<file path="config.mk">
export PLATFORM = ihp-sg13g2
export DESIGN_NAME = signal_period_meter
export DESIGN_NICKNAME = d
export VERILOG_FILES = /design/src/rtl/signal_period_meter_pkg.sv /design/src/rtl/signal_period_meter_sync_edge_detect.sv /design/src/rtl/signal_period_meter.sv
export SDC_FILE = /design/constraint.sdc
export NUM_CORES = 1
export LEC_CHECK = 0
export ABC_CLOCK_PERIOD_IN_PS = 2200
export BUFFER_PORTS_ARGS = -buffer_cell sg13g2_buf_2
export CORE_MARGIN = 20
export CORE_UTILIZATION = 36
export DETAILED_ROUTE_END_ITERATION = 8
export GPL_TIMING_DRIVEN = 0
export MAX_ROUTING_LAYER = Metal4
export SYNTH_ARGS = -nofsm -noshare
export SYNTH_HDL_FRONTEND = slang
export SYNTH_HIERARCHICAL = 1
export SYNTH_SLANG_ARGS = --single-unit
</file>
<file path="constraint.sdc">
create_clock -name I_clk -period 2.2 [get_ports I_clk]
set_input_delay 0.22 -clock I_clk [delete_from_list [all_inputs] [get_ports I_clk]]
set_output_delay 0.22 -clock I_clk [all_outputs]
set_load 0.01 [all_outputs]
</file>
<file path="src/rtl/signal_period_meter_pkg.sv">
// -----------------------------------------------------------------------------
// signal_period_meter_pkg
//
// Shared constants and types for the period meter and for the board blocks
// that generate the divided clocks and ticks it measures. Keeping the default
// counter width and timeout in one place means the dividers and the meter
// agree on what "one second" of I_clk cycles looks like.
//
// Contents:
//   DEFAULT_CNT_WIDTH   - width of every cycle counter and measurement
//   DEFAULT_TIMEOUT     - cycles without a rising edge before lock is dropped
//   DEFAULT_SYNC_STAGES - synchronizer depth for asynchronous inputs
//   meter_state_e       - measurement FSM states
// -----------------------------------------------------------------------------
package signal_period_meter_pkg;

    localparam int unsigned DEFAULT_CNT_WIDTH   = 27;
    localparam int unsigned DEFAULT_TIMEOUT     = 100000000;
    localparam int unsigned DEFAULT_SYNC_STAGES = 2;

    // WAIT_RISE : no reference edge yet, nothing can be measured
    // FIRST     : one reference rise seen, next rise gives the first result
    // TRACK     : locked, every rise produces a measurement
    typedef enum logic [1:0] {
        WAIT_RISE = 2'd0,
        FIRST     = 2'd1,
        TRACK     = 2'd2
    } meter_state_e;

endpackage : signal_period_meter_pkg

</file>
<file path="src/rtl/signal_period_meter_sync_edge_detect.sv">
// -----------------------------------------------------------------------------
// sync_edge_detect
//
// Brings an asynchronous level into the I_clk domain through a chain of
// SYNC_STAGES flops, keeps one extra history flop, and produces one-cycle
// rise/fall pulses from the synchronized level. Generic enough to reuse for
// buttons and switches.
//
// Ports:
//   I_clk    - clock, all flops on the rising edge
//   I_rst_n  - synchronous active-low reset, clears every flop
//   I_sig    - asynchronous input level
//   O_level  - synchronized level
//   O_rise   - high for one cycle when the synchronized level goes 0 -> 1
//   O_fall   - high for one cycle when the synchronized level goes 1 -> 0
// -----------------------------------------------------------------------------
module sync_edge_detect
    import signal_period_meter_pkg::*;
#(
    parameter int unsigned SYNC_STAGES = DEFAULT_SYNC_STAGES
) (
    input  logic I_clk,
    input  logic I_rst_n,
    input  logic I_sig,
    output logic O_level,
    output logic O_rise,
    output logic O_fall
);

    logic [SYNC_STAGES-1:0] sync_q;
    logic [SYNC_STAGES-1:0] sync_d;
    logic                   prev_q;
    logic                   level;

    // Shift the raw input in at bit 0; the last bit is the first one that is
    // safe to use in logic.
    always_comb begin
        sync_d = {sync_q[SYNC_STAGES-2:0], I_sig};
    end

    // Synchronizer chain plus the history flop used for edge detection.
    always_ff @(posedge I_clk) begin
        if (!I_rst_n) begin
            sync_q <= '0;
            prev_q <= 1'b0;
        end else begin
            sync_q <= sync_d;
            prev_q <= sync_q[SYNC_STAGES-1];
        end
    end

    assign level   = sync_q[SYNC_STAGES-1];
    assign O_level = level;

    // Because both pulses compare the same two flops, a rise and a fall can
    // never be asserted in the same cycle.
    assign O_rise = level & ~prev_q;
    assign O_fall = ~level & prev_q;

endmodule : sync_edge_detect

</file>
<file path="src/rtl/signal_period_meter.sv">
// -----------------------------------------------------------------------------
// signal_period_meter
//
// Measures period and high time of a slow asynchronous square wave in I_clk
// cycles. One free-running counter is restarted at every rising edge; its
// value on the next rising edge is the period and its value on the falling
// edge in between is the high time. Both results are published together so a
// reader never sees a period from one cycle of the input paired with the high
// time of another. Loss of signal is flagged by a timeout on the counter.
//
// Ports:
//   I_clk     - clock, all logic on the rising edge
//   I_rst_n   - synchronous active-low reset
//   I_sig     - asynchronous square wave to measure
//   O_period  - last measured period in cycles
//   O_high    - high time belonging to that same period
//   O_valid   - one-cycle strobe when O_period/O_high have just updated
//   O_locked  - high while measurements are current
// -----------------------------------------------------------------------------
module signal_period_meter
    import signal_period_meter_pkg::*;
#(
    parameter int unsigned CNT_WIDTH   = DEFAULT_CNT_WIDTH,
    parameter int unsigned TIMEOUT     = DEFAULT_TIMEOUT,
    parameter int unsigned SYNC_STAGES = DEFAULT_SYNC_STAGES
) (
    input  logic                 I_clk,
    input  logic                 I_rst_n,
    input  logic                 I_sig,
    output logic [CNT_WIDTH-1:0] O_period,
    output logic [CNT_WIDTH-1:0] O_high,
    output logic                 O_valid,
    output logic                 O_locked
);

    localparam logic [CNT_WIDTH-1:0] TIMEOUT_C = CNT_WIDTH'(TIMEOUT);
    localparam logic [CNT_WIDTH-1:0] CNT_MAX   = '1;
    localparam logic [CNT_WIDTH-1:0] CNT_ONE   = CNT_WIDTH'(1);

    logic                 sigLevel;
    logic                 rise;
    logic                 fall;

    logic [CNT_WIDTH-1:0] cnt_q;
    logic [CNT_WIDTH-1:0] cnt_d;
    logic [CNT_WIDTH-1:0] highShadow_q;
    logic [CNT_WIDTH-1:0] period_q;
    logic [CNT_WIDTH-1:0] high_q;
    logic                 valid_q;
    logic                 locked_q;
    meter_state_e         state_q;

    sync_edge_detect #(
        .SYNC_STAGES (SYNC_STAGES)
    ) u_sync_edge_detect (
        .I_clk   (I_clk),
        .I_rst_n (I_rst_n),
        .I_sig   (I_sig),
        .O_level (sigLevel),
        .O_rise  (rise),
        .O_fall  (fall)
    );

    // The synchronized level itself is not needed here; only its edges are.
    logic unusedLevel;
    assign unusedLevel = sigLevel;

    // Cycle counter: restarts at 1 on a rise so that its value in the next
    // rise cycle equals the period. Saturates instead of wrapping so a dead
    // input can never alias back into a plausible period.
    always_comb begin
        cnt_d = cnt_q;
        if (rise) begin
            cnt_d = CNT_ONE;
        end else if (cnt_q != CNT_MAX) begin
            cnt_d = cnt_q + CNT_ONE;
        end
    end

    always_ff @(posedge I_clk) begin
        if (!I_rst_n) begin
            cnt_q <= '0;
        end else begin
            cnt_q <= cnt_d;
        end
    end

    // Measurement FSM with registered outputs. The first rise after reset or
    // timeout only establishes a reference; the partial period before it is
    // meaningless, so nothing is reported until the next rise. The high time
    // is parked in a shadow register at the fall and only published together
    // with the period, which keeps the pair coherent. A rise in the same
    // cycle as the timeout wins, so a period of exactly TIMEOUT is still
    // measurable.
    always_ff @(posedge I_clk) begin
        if (!I_rst_n) begin
            state_q      <= WAIT_RISE;
            highShadow_q <= '0;
            period_q     <= '0;
            high_q       <= '0;
            valid_q      <= 1'b0;
            locked_q     <= 1'b0;
        end else begin
            valid_q <= 1'b0;
            case (state_q)
                WAIT_RISE: begin
                    if (rise) begin
                        state_q <= FIRST;
                    end
                end
                FIRST, TRACK: begin
                    if (fall) begin
                        highShadow_q <= cnt_q;
                    end
                    if (rise) begin
                        period_q <= cnt_q;
                        high_q   <= highShadow_q;
                        valid_q  <= 1'b1;
                        locked_q <= 1'b1;
                        state_q  <= TRACK;
                    end else if (cnt_q == TIMEOUT_C) begin
                        locked_q <= 1'b0;
                        state_q  <= WAIT_RISE;
                    end
                end
                default: begin
                    state_q <= WAIT_RISE;
                end
            endcase
        end
    end

    assign O_period = period_q;
    assign O_high   = high_q;
    assign O_valid  = valid_q;
    assign O_locked = locked_q;

endmodule : signal_period_meter

</file>
Word level (Yosys, flattened, before mapping)
Index checks and enable logic that the tools add are counted.
{"block": "op_classes", "mux": 9, "n_shift": 0, "reduce_logical": 10, "order_cmp": 0, "multipliers": 0, "eq_ne": 6, "add_sub_neg": 1, "div_mod_pow": 0, "bitwise_logic": 5}
{"op": "$add 27x1->27 const B", "count": 1}
{"op": "$eq 27x27->1 const B", "count": 1}
{"op": "$ne 27x27->1 const B", "count": 1}
{"op": "$reduce_and 2->1", "count": 5}
{"op": "$mux 2", "count": 3}
{"op": "$mux 1", "count": 5}
{"op": "$pmux 2 s2", "count": 1}
{"op": "$reduce_bool 2->1", "count": 2}
{"op": "$reduce_or 2->1", "count": 2}
{"op": "$ne 3x3->1 const B", "count": 1}
{"op": "$not 1->1", "count": 3}
{"op": "$and 1x1->1", "count": 2}
{"op": "$eq 2x1->1 const B", "count": 1}
{"op": "$eq 2x2->1 const B", "count": 1}
{"op": "$logic_not 2->1", "count": 1}
{"op": "$ne 2x2->1 const B", "count": 1}
{"block": "totals", "reg_bits": 115, "mem_bits_ro": 0, "input_bits": 3, "latch_bits": 0, "ram_bits": 0, "n_memories": 0}

Depth between registers and ports, before layout
Gate-level depths: netlist (run 1).
{"block": "logic_depth", "ltp_word": 4, "mapped_depth": 9, "mapped_depth_nobuf": 5}

Hierarchy
Netlist (run 1), hierarchy kept.
{"module": "signal_period_meter", "seq_area_each_um2": 5486.7, "area_per_inst_um2": 9623.6, "instances": 1, "cells_per_inst": 540}
{"module": "sync_edge_detect", "seq_area_each_um2": 147.0, "area_per_inst_um2": 206.8, "instances": 1, "cells_per_inst": 9}

Worst setup path before layout (run 1)
No wires, ideal clock.
{"block": "synth_timing", "kind": "flip-flop to flip-flop", "from": "register cnt_q[18]", "to": "register cnt_q[12]", "t_arrival_ns": 1.109, "slack_ns": 0.961, "path_stages_with_launch": 10, "synth_period_minus_slack_ns": 1.239, "t_required_ns": 2.071, "path_cell_list": "dfrbpq_1 buf_8 and4_1 buf_2 and4_1 buf_1 nand3_1 buf_4 and4_1 nor3_1"}
{"block": "synth_between", "elab_chain_len": 1}
{"item": "start, declared", "line_no": "signal_period_meter.sv:44", "rtl": "logic [CNT_WIDTH-1:0] cnt_q;"}
{"item": "start signal, assigned", "line_no": "signal_period_meter.sv:84", "rtl": "cnt_q <= cnt_d;"}
{"item": "$ne 27x27->1", "line_no": "signal_period_meter.sv:75", "rtl": "end else if (cnt_q != CNT_MAX) begin"}
No other way between the ends.
A chain may end at the register's enable or synchronous reset.

Final worst setup path (run 1)
{"block": "layout_timing", "from": "register state_q[0]", "to": "register period_q[19] (netlist: O_period[19])"}
{"block": "layout_between", "elab_chain_len": 3}
{"item": "start, declared", "line_no": "signal_period_meter.sv:51", "rtl": "meter_state_e state_q;"}
{"item": "start signal, assigned", "line_no": "signal_period_meter.sv:97", "rtl": "state_q <= WAIT_RISE;"}
{"item": "start signal, assigned", "line_no": "signal_period_meter.sv:108", "rtl": "state_q <= FIRST;"}
{"item": "start signal, assigned", "line_no": "signal_period_meter.sv:120", "rtl": "state_q <= TRACK;"}
{"item": "$eq 2x1->1 / $eq 2x2->1 (equally long branches)", "line_no": "signal_period_meter.sv:105", "rtl": "case (state_q)"}
{"item": "$reduce_or 2->1 *", "line_no": "signal_period_meter.sv:105"}
{"item": "$reduce_and 2->1 (no line) *"}
{"item": "end signal, assigned", "line_no": "signal_period_meter.sv:116", "rtl": "period_q <= cnt_q;"}
{"item": "end, declared", "line_no": "signal_period_meter.sv:47", "rtl": "logic [CNT_WIDTH-1:0] period_q;"}
Every way passes the cells marked *; elsewhere a longest branch is shown, timed or not.

==> results.sh, run 1 <==
export IMPL_grt_ovfl_total=0
export IMPL_postSynthRegisterBits=115
export IMPL_synth_cell_types=29
export IMPL_finalNonFillerCells=817
export IMPL_initial_utilization_pct=36.7
export IMPL_fillers=1550
export IMPL_wire_per_inst_um=23.9
export IMPL_p_int_mw=5.04
export IMPL_cap_viol_max_count=0
export IMPL_io_pins=59
export IMPL_worst_path_buf_inv=6
export IMPL_total_power_mw=5.98
export IMPL_cp_start_kind="register"
export IMPL_placed_area_um2=11400
export IMPL_endpoint_kind="register"
export IMPL_rsz0062_at_grt="false"
export IMPL_finalNetCount=809
export IMPL_grt_pass1_wl_um=30400
export IMPL_fin_skew_ns=0.00547
export IMPL_clock_sinks=115
export IMPL_cts_resized=0
export IMPL_worstMarginPinSlew_ns=0.274
export IMPL_powerDensity_nw_per_um2=459
export IMPL_root_buffer="buf_8"
export IMPL_netSwitchingPower_mw=0.937
export IMPL_syn_to_final_growth_pct=32.4
export IMPL_vias=4368
export IMPL_p_seq_share_pct=47.7
export IMPL_synth_top_cells_by_count="dfrbpq_1 (115), a21oi_1 (75), nand2_1 (61)"
export IMPL_maxClockFrequency_mhz=603
export IMPL_fin_crit_ns=1.66
export IMPL_pwr_share_clk_pct=50.5
export IMPL_clk_pin_slew_ns=0.02
export IMPL_yosysWarningCount=4
export IMPL_fp_coreArea_um2=26800
export IMPL_cts_max_level=5
export IMPL_totalWireLength_um=19500
export IMPL_holdPathStages=2
export IMPL_place_inst=754
export IMPL_maxSlewHeadroom_pct=89.1
export IMPL_antennaDiodeCount=0
export IMPL_drt_iter0_drc=160
export IMPL_die_area_um2=42100
export IMPL_drc=0
export IMPL_drtAntennaViolNets=0
export IMPL_path_common_cell="buf_1"
export IMPL_track_usage_pct=8.85
export IMPL_cts_buffers=49
export IMPL_globalplace_congestion=0.603
export IMPL_violations="fanout limit"
export IMPL_cp_top_family="buffers and inverters"
export IMPL_grt_pass1_vias=4645
export IMPL_dieWidth_um=205
export IMPL_hp_class="input pin to register"
export IMPL_critPathMaxStageDelay_ns=0.24
export IMPL_synth_ff_type="dfrbpq_1"
export IMPL_syn_area_per_cell_um2=17.9
export IMPL_ys_seq_area_share_pct=57.3
export IMPL_layout_setup_ws_ns=0.543
export IMPL_tritoncts="done"
export IMPL_syn_inst=549
export IMPL_drv_slew=0
export IMPL_outcome="finished with violations"
export IMPL_worst_ir_drop_vdd_uv=4880
export IMPL_io_buffers=58
export IMPL_worstPathArrival_ns=1.89
export IMPL_die_h_um=205
export IMPL_drive_above_1_share_pct=16.3
export IMPL_yosysTopAreaCell="dfrbpq_1"
export IMPL_final_setup_viol_count=0
export IMPL_p_sw_share_pct=15.7
export IMPL_place_detailed_hpwl_um=14900
export IMPL_tns_ns=0
export IMPL_drv_fanout=1
export IMPL_fp_row_count=43
export IMPL_clock_path_buffers=3
export IMPL_synthTopCellsByArea="dfrbpq_1 (57%), a21oi_1 (6.9%), nand3_1 (5.5%), mux2_1 (5.0%), nand2_1 (4.5%)"
export IMPL_yosys_area_top_type_share_pct=57.3
export IMPL_crit_fanout=8
export IMPL_crit_chain="xor2_1 -> buf_1 -> nand2_1 -> buf_1 -> buf_2 -> buf_1 -> buf_1 -> buf_1 -> nand2_1 -> a21oi_1"
export IMPL_post_drt_via_cell_ratio=5.35
export IMPL_cp_slowest_cell="buf_1"
export IMPL_p_comb_share_pct=1.8
export IMPL_design_area_um2=13000
export IMPL_finalHoldViolations=0
export IMPL_syn_cell_area_um2=9830
export IMPL_drtPass1Iterations=4
export IMPL_clk_latency_ns=0.37
export IMPL_post_route_period_util_pct=75.3
export IMPL_finalCoreUtilization_pct=48.6
export IMPL_cp_required_ns=2.43
export IMPL_post_synth_top_count_cell="dfrbpq_1"
export IMPL_tapCellCount=0
export IMPL_power_leakage_nw=938
export IMPL_grt_max_degree=17
export IMPL_hold_ws_ns=0.0368
export IMPL_r2r_cells=10
export IMPL_critical_path_depth=10
export IMPL_antenna_found_initial=0
export IMPL_dp_worst_setup_slack_ns=0.522
export IMPL_path_class="register to register"
-- final cells by class --
type,count,area [um2],area share (%)
Sequential cell,115,5630,43.3
Clock buffer,49,1500,11.6
Buffer,58,539,4.14
Clock inverter,13,70.8,0.544
Timing Repair Buffer,93,789,6.06
Tie cell,115,835,6.41
Inverter,7,38.1,0.293
Multi-Input combinational cell,367,3610,27.7
-- layer usage --
layer,track usage (%),wire (um),up-vias
Metal4,0,400,0
Metal1,-,-,2373
Metal3,10.4,8780,57
Metal2,15.7,10300,1938
Metal5,-,0,-
-- power by group through the flow --
stage | registers (mW) | logic, mW | clock network [mW]
floorplan | 2.87 | 0.0672 | 0
global placement | 2.87 | 0.0933 | 0
detailed placement | 2.87 | 0.104 | 0
CTS | 2.85 | 0.106 | 3.04
global route | 2.85 | 0.124 | 3.16
finish | 2.85 | 0.109 | 3.02
-- registers in the layout, summed over array words and instances (netlist names) --
| signal | count |
|---|---|
| O_high | 27 |
| O_period | 27 |
| cnt_q | 27 |
| highShadow_q | 27 |
| state_q | 2 |
| u_sync_edge_detect/sync_q | 2 |
| O_locked | 1 |
| O_valid | 1 |
| u_sync_edge_detect/prev_q | 1 |
-- layout by cell type, fill, tap and decap left out, types with 5 or more instances in the layout --
cell type    n
buf_8       38
nor4_1       5
nor2b_1      5
nor3_1       9
nand3b_1     5
buf_2       74
nand4_1      8
buf_16      16
nand3_1     60
buf_1       70
and2_1      33
a21oi_1     75
mux2_1      27
dfrbpq_1   115
and4_1       9
o21ai_1     10
inv_1       20
tiehi      115
xnor2_1      7
nand2_1     61
nor2_1      30
-- cells by family after synthesis --
kind of cell | Yosys count | share of synthesized area [%]
muxes | 27 | 4.98
xor gates and xnor gates | 9 | 1.33
other | 2 | 0.148
AOI/OAI and AO/OA | 85 | 7.84
DFF | 115 | 57.3
and+or+nand+nor | 246 | 22.5
buffers and inverters | 65 | 5.87
-- repair_timing --
item	in CTS	in global routing
hold buffers	1	0
endpoints found under the setup margin	0	0
setup buffers	0	0
hold endpoints to repair	1	0
-- worst paths after layout --
kind              slack [ns]                                       to                                     from
setup / recovery        0.54                O_period[19]$_SDFFE_PN0P_                  state_q[0]$_SDFFE_PN0P_
hold / removal          0.04  u_sync_edge_detect/sync_q[1]$_SDFF_PN0_                                  I_rst_n
setup reg to reg        0.54                O_period[19]$_SDFFE_PN0P_                  state_q[0]$_SDFFE_PN0P_
hold reg to reg         0.26  u_sync_edge_detect/sync_q[1]$_SDFF_PN0_  u_sync_edge_detect/sync_q[0]$_SDFF_PN0_
No activity file was read; power rests on OpenSTA's default activity.
==> inputs of run 2 (changes only) <==
--- a/config.mk
+++ b/config.mk
@@ -5,7 +5,7 @@
 export SDC_FILE = /design/constraint.sdc
 export NUM_CORES = 1
 export LEC_CHECK = 0
-export ABC_CLOCK_PERIOD_IN_PS = 2200
+export ABC_CLOCK_PERIOD_IN_PS = 1600
 export BUFFER_PORTS_ARGS = -buffer_cell sg13g2_buf_2
 export CORE_MARGIN = 20
 export CORE_UTILIZATION = 36
==> constraint.sdc (replaced) <==
create_clock -name I_clk -period 1.6 [get_ports I_clk]
set_input_delay 0.16 -clock I_clk [delete_from_list [all_inputs] [get_ports I_clk]]
set_output_delay 0.16 -clock I_clk [all_outputs]
set_load 0.01 [all_outputs]
==> results.sh, run 2 (synthesis gave the netlist of run 1 again) <==
export IMPL_antenna_found_initial=0
export IMPL_cap_viol_max_count=0
export IMPL_rsz0062_at_grt="false"
export IMPL_antennaDiodeCount=0
export IMPL_fin_crit_ns=1.49
export IMPL_vias=4372
export IMPL_worstPathArrival_ns=1.72
export IMPL_finalNonFillerCells=819
export IMPL_fp_coreArea_um2=26800
export IMPL_globalplace_congestion=0.603
export IMPL_maxClockFrequency_mhz=673
export IMPL_p_seq_share_pct=47.7
export IMPL_pwr_share_clk_pct=50.5
export IMPL_finalNetCount=811
export IMPL_clk_latency_ns=0.37
export IMPL_outcome="finished with violations"
export IMPL_tritoncts="done"
export IMPL_grt_pass1_wl_um=30500
export IMPL_totalWireLength_um=19500
export IMPL_p_int_mw=6.93
export IMPL_grt_pass1_vias=4652
export IMPL_drv_slew=0
export IMPL_drt_metal2_wl_um=10200
export IMPL_p_comb_share_pct=1.9
export IMPL_root_buffer="buf_8"
export IMPL_wire_per_inst_um=23.8
export IMPL_power_leakage_nw=936
export IMPL_grt_max_degree=17
export IMPL_drtAntennaViolNets=0
export IMPL_die_area_um2=42100
export IMPL_fp_row_count=43
export IMPL_cp_start_kind="register"
export IMPL_drv_fanout=1
export IMPL_dr_wl_metal4_um=578
export IMPL_cts_max_level=5
export IMPL_powerDensity_nw_per_um2=629
export IMPL_post_drt_via_cell_ratio=5.34
export IMPL_place_inst=754
export IMPL_critPathMaxStageDelay_ns=0.24
export IMPL_clock_sinks=115
export IMPL_dieWidth_um=205
export IMPL_total_power_mw=8.22
export IMPL_cts_buffers=49
export IMPL_worstMarginPinSlew_ns=0.266
export IMPL_place_detailed_hpwl_um=14900
export IMPL_track_usage_pct=8.87
export IMPL_route_metal3_wl_um=8760
export IMPL_grt_ovfl_total=0
export IMPL_endpoint_kind="register"
export IMPL_drc=0
export IMPL_path_class="register to register"
export IMPL_fillers=1544
export IMPL_drt_iter0_drc=180
export IMPL_crit_fanout=8
export IMPL_die_h_um=205
export IMPL_final_setup_viol_count=0
export IMPL_io_pins=59
export IMPL_violations="fanout limit"
export IMPL_finalHoldViolations=0
export IMPL_post_route_period_util_pct=92.9
export IMPL_clk_pin_slew_ns=0.02
export IMPL_maxSlewHeadroom_pct=89.4
export IMPL_cp_slowest_cell="and4_1"
export IMPL_initial_utilization_pct=36.7
export IMPL_clock_path_buffers=3
export IMPL_most_common_layout_cells="dfrbpq_1 (115), tiehi (115), buf_2 (76)"
export IMPL_drive_above_1_share_pct=16.8
export IMPL_worst_ir_drop_vdd_uv=6710
export IMPL_p_sw_share_pct=15.6
export IMPL_crit_chain="buf_2 -> buf_1 -> and4_1 -> nand3b_1 -> buf_2 -> nor3_2 -> buf_2 -> or3_1 -> a21oi_1"
export IMPL_fin_skew_ns=0.00625
export IMPL_cp_required_ns=1.83
export IMPL_hp_class="register to register"
export IMPL_path_common_cell="buf_2"
export IMPL_netSwitchingPower_mw=1.28
export IMPL_drtPass1Iterations=4
export IMPL_tapCellCount=0
export IMPL_io_buffers=58
export IMPL_syn_to_final_growth_pct=33.0
==> run 2: cell count changes in the layout (fill, tap and decap cells not counted) <==
| cell | previous run | this run |
|---|---|---|
| buf_4 | 1 | 4 |
| buf_1 | 70 | 65 |
| buf_2 | 74 | 76 |
| dlygate4sd3_1 | 1 | 3 |
==> run 2: metrics by stage <==
step | setup WS [ns] | hold WS (ns) | setup TNS [ns] | util, % | area (um2)
final | 0.114 | 0.259 | 0 | 48.9 | 13100
after CTS | 0.0578 | 0.259 | 0 | 48.8 | 13100
after global placement | 0.210 | 0.251 | 0 | 41.8 | 11200
after global routing | 0.00848 | 0.267 | 0 | 48.9 | 13100
after floorplan | 0.361 | 0.247 | 0 | - | 10700
after detailed placement | -0.0784 | 0.252 | -0.401 | 42.7 | 11400
==> run 2: path summary, 6_finish.rpt <==
path                            slack (ns)                                    start                                       to  depth (start not counted)
worst min-delay path                  0.26  u_sync_edge_detect/sync_q[0]$_SDFF_PN0_  u_sync_edge_detect/sync_q[1]$_SDFF_PN0_                          1
worst max-delay path                  0.11                    cnt_q[4]$_SDFFE_PP0P_                    cnt_q[4]$_SDFFE_PP0P_                          9
worst min register to register        0.26  u_sync_edge_detect/sync_q[0]$_SDFF_PN0_  u_sync_edge_detect/sync_q[1]$_SDFF_PN0_                          1
worst max register to register        0.11                    cnt_q[4]$_SDFFE_PP0P_                    cnt_q[4]$_SDFFE_PP0P_                          9
==> run 2: final cells by class <==
class / instances / area, um2 / share of cell area (%)
clock buffer: 49 / 1500 / 11.5
inverter: 7 / 38.1 / 0.291
multi-input combinational: 367 / 3610 / 27.6
timing repair buffer: 95 / 842 / 6.44
tie: 115 / 835 / 6.38
clock inverter: 13 / 70.8 / 0.541
buffer: 58 / 544 / 4.16
sequential: 115 / 5630 / 43.1
==> run 2: what timing repair did <==
action / 4_1_cts / 5_1_grt
endpoints found under the setup margin: 7 / 17
hold buffers: 3 / 0
hold endpoints to repair: 3 / 0
pin swaps: 0 / 1
gates cloned: 0 / 0
setup buffers: 0 / 0
gates resized for setup: 2 / 6
==> run 2: critical path: cells and delay by family (launching register included) <==
family | cells | cell delay [ns]
simple gates | 4 | 0.61
buf+inv | 4 | 0.54
flops | 1 | 0.17
compound gates | 1 | 0.06
==> run 2: power by group through the flow <==
stage	Clock, mW	Combinational (mW)	Sequential (mW)
after CTS	4.19	0.148	3.92
after global routing	4.34	0.174	3.92
final	4.15	0.153	3.92
after global placement	0	0.128	3.95
after floorplan	0	0.0924	3.95
after detailed placement	0	0.143	3.95
==> run 2: routing by layer <==
metal / up-vias / GRT usage [%] / share of wire, %
Metal5: - / - / 0
Metal1: 2381 / - / -
Metal3: 67 / 10.4 / 45
Metal2: 1924 / 15.8 / 52
Metal4: 0 / 0 / 3.0
==> inputs of run 3 (changes only) <==
--- a/config.mk
+++ b/config.mk
@@ -12,6 +12,7 @@
 export DETAILED_ROUTE_END_ITERATION = 8
 export GPL_TIMING_DRIVEN = 0
 export MAX_ROUTING_LAYER = Metal4
+export SETUP_SLACK_MARGIN = 0.2
 export SYNTH_ARGS = -nofsm -noshare
 export SYNTH_HDL_FRONTEND = slang
 export SYNTH_HIERARCHICAL = 1
==> results.sh, run 3 (synthesis gave the netlist of run 1 again) <==
export IMPL_critical_path_depth=8
export IMPL_tns_ns=0
export IMPL_post_drt_via_cell_ratio=5.32
export IMPL_clock_path_buffers=3
export IMPL_power_leakage_nw=931
export IMPL_hold_ws_ns=0.259
export IMPL_hp_class="register to register"
export IMPL_fin_skew_ns=0.00618
export IMPL_fp_row_count=43
export IMPL_cts_buffers=49
export IMPL_seqCellArea_um2=5630
export IMPL_wire_per_inst_um=23.8
export IMPL_finalNetCount=820
export IMPL_cts_max_level=5
export IMPL_crit_fanout=8
export IMPL_drt_iter0_drc=204
export IMPL_r2r_cells=8
export IMPL_clock_sinks=115
export IMPL_io_pins=59
export IMPL_die_h_um=205
export IMPL_worstPathArrival_ns=1.61
export IMPL_worst_ir_drop_vdd_uv=7030
export IMPL_drtAntennaViolNets=0
export IMPL_clk_pin_slew_ns=0.02
export IMPL_hold_start="u_sync_edge_detect/sync_q[0]$_SDFF_PN0_"
export IMPL_critPathMaxStageDelay_ns=0.24
export IMPL_tritoncts="done"
export IMPL_die_area_um2=42100
export IMPL_clk_latency_ns=0.37
export IMPL_drv_slew=0
export IMPL_drv_fanout=1
export IMPL_grt_pass1_vias=4662
export IMPL_cp_top_family="simple AND/OR/NAND/NOR gates"
export IMPL_vias=4402
export IMPL_finalHoldViolations=0
export IMPL_post_route_period_util_pct=85.1
export IMPL_use_metal3_pct=10.4
export IMPL_final_setup_viol_count=0
export IMPL_cp_slowest_cell="nor3_1"
export IMPL_drc=0
export IMPL_tapCellCount=0
export IMPL_path_class="register to register"
export IMPL_worstMarginPinSlew_ns=0.289
export IMPL_maxClockFrequency_mhz=735
export IMPL_drtPass1Iterations=4
export IMPL_cp_start_kind="register"
export IMPL_endpoint_kind="register"
export IMPL_place_detailed_hpwl_um=14900
export IMPL_grt_ovfl_total=0
export IMPL_finalNonFillerCells=828
export IMPL_total_power_mw=8.22
export IMPL_grt_busiest_layer="Metal2"
export IMPL_worst_path_buf_inv=3
export IMPL_place_inst=754
export IMPL_path_common_cell="buf_2"
export IMPL_fillers=1528
export IMPL_crit_path_start="cnt_q[3]$_SDFFE_PP0P_"
export IMPL_antenna_found_initial=0
export IMPL_drive_above_1_share_pct=18.1
export IMPL_fp_coreArea_um2=26800
export IMPL_totalWireLength_um=19700
export IMPL_cap_viol_max_count=0
export IMPL_holdPathStages=1
export IMPL_dieWidth_um=205
export IMPL_maxSlewHeadroom_pct=88.5
export IMPL_crit_chain="buf_2 -> buf_8 -> and4_1 -> nand3b_1 -> buf_2 -> nor3_1 -> nand3_1 -> nor2b_1"
export IMPL_metal2_usage_pct=15.8
export IMPL_io_buffers=58
export IMPL_initial_utilization_pct=36.7
export IMPL_reg2reg_from="cnt_q[3]$_SDFFE_PP0P_"
export IMPL_grt_pass1_wl_um=30500
export IMPL_outcome="finished with violations"
export IMPL_root_buffer="buf_8"
export IMPL_fin_crit_ns=1.36
export IMPL_violations="fanout limit"
export IMPL_most_common_layout_cells="dfrbpq_1 (115), tiehi (115), buf_2 (80)"
export IMPL_multi_input_area_um2=3610
export IMPL_placed_area_um2=11400
export IMPL_metal4_usage_pct=0
export IMPL_design_area_um2=13200
export IMPL_cp_required_ns=1.85
export IMPL_powerDensity_nw_per_um2=621
export IMPL_track_usage_pct=8.87
export IMPL_globalplace_congestion=0.603
export IMPL_grt_max_degree=17
export IMPL_antennaDiodeCount=0
export IMPL_syn_to_final_growth_pct=34.7
export IMPL_rsz0062_at_grt="true"
-- run 3: cell type report --
class	count	area share [%]
clock inverters	13	0.534
flip-flops and latches	115	42.6
tie cells	115	6.30
inverters	7	0.288
plain buffers	58	4.28
repair buffers	104	7.46
clock buffers	49	11.4
multi-input cells	367	27.2
-- run 3: where the power goes --
group          internal (mW)  switching [mW]  total (mW)
Sequential              3.91         0.00606        3.92
Clock                   2.98            1.16        4.14
Combinational         0.0444           0.115       0.159
-- run 3: worst paths after layout --
check | slack [ns] | to
worst min-delay path | 0.26 | u_sync_edge_detect/sync_q[1]$_SDFF_PN0_
worst max register to register | 0.24 | cnt_q[14]$_SDFFE_PP0P_
worst min register to register | 0.26 | u_sync_edge_detect/sync_q[1]$_SDFF_PN0_
worst max-delay path | 0.24 | cnt_q[14]$_SDFFE_PP0P_
-- run 3: per-layer routing --
layer   part of all wire [%]  vias to the layer above  wire length (um)
Metal1                     -                     2392                 -
Metal2                    53                     1954             10400
Metal3                    45                       56              8820
Metal4                   2.0                        0               398
Metal5                     0                        -                 0
-- run 3: metrics by stage --
stage               setup WS, ns  utilization [%]
detailed placement       -0.0784             42.7
floorplan                  0.361                -
global route               0.141             49.5
finish                     0.239             49.5
global placement           0.210             41.8
CTS                        0.198             48.9
-- run 3: worst register-to-register path: stages (launching register included) --
cell	delay (ns)
dfrbpq_1	0.17
buf_2	0.09
buf_8	0.09
and4_1	0.19
nand3b_1	0.10
buf_2	0.11
nor3_1	0.24
nand3_1	0.14
nor2b_1	0.10
-- run 3: what timing repair did --
action,4_1_cts,5_1_grt
endpoints found under the hold margin,3,0
hold buffers,3,0
setup buffers,1,8
pin swaps,1,6
gates resized for setup,13,19
endpoints found under the setup margin,39,44
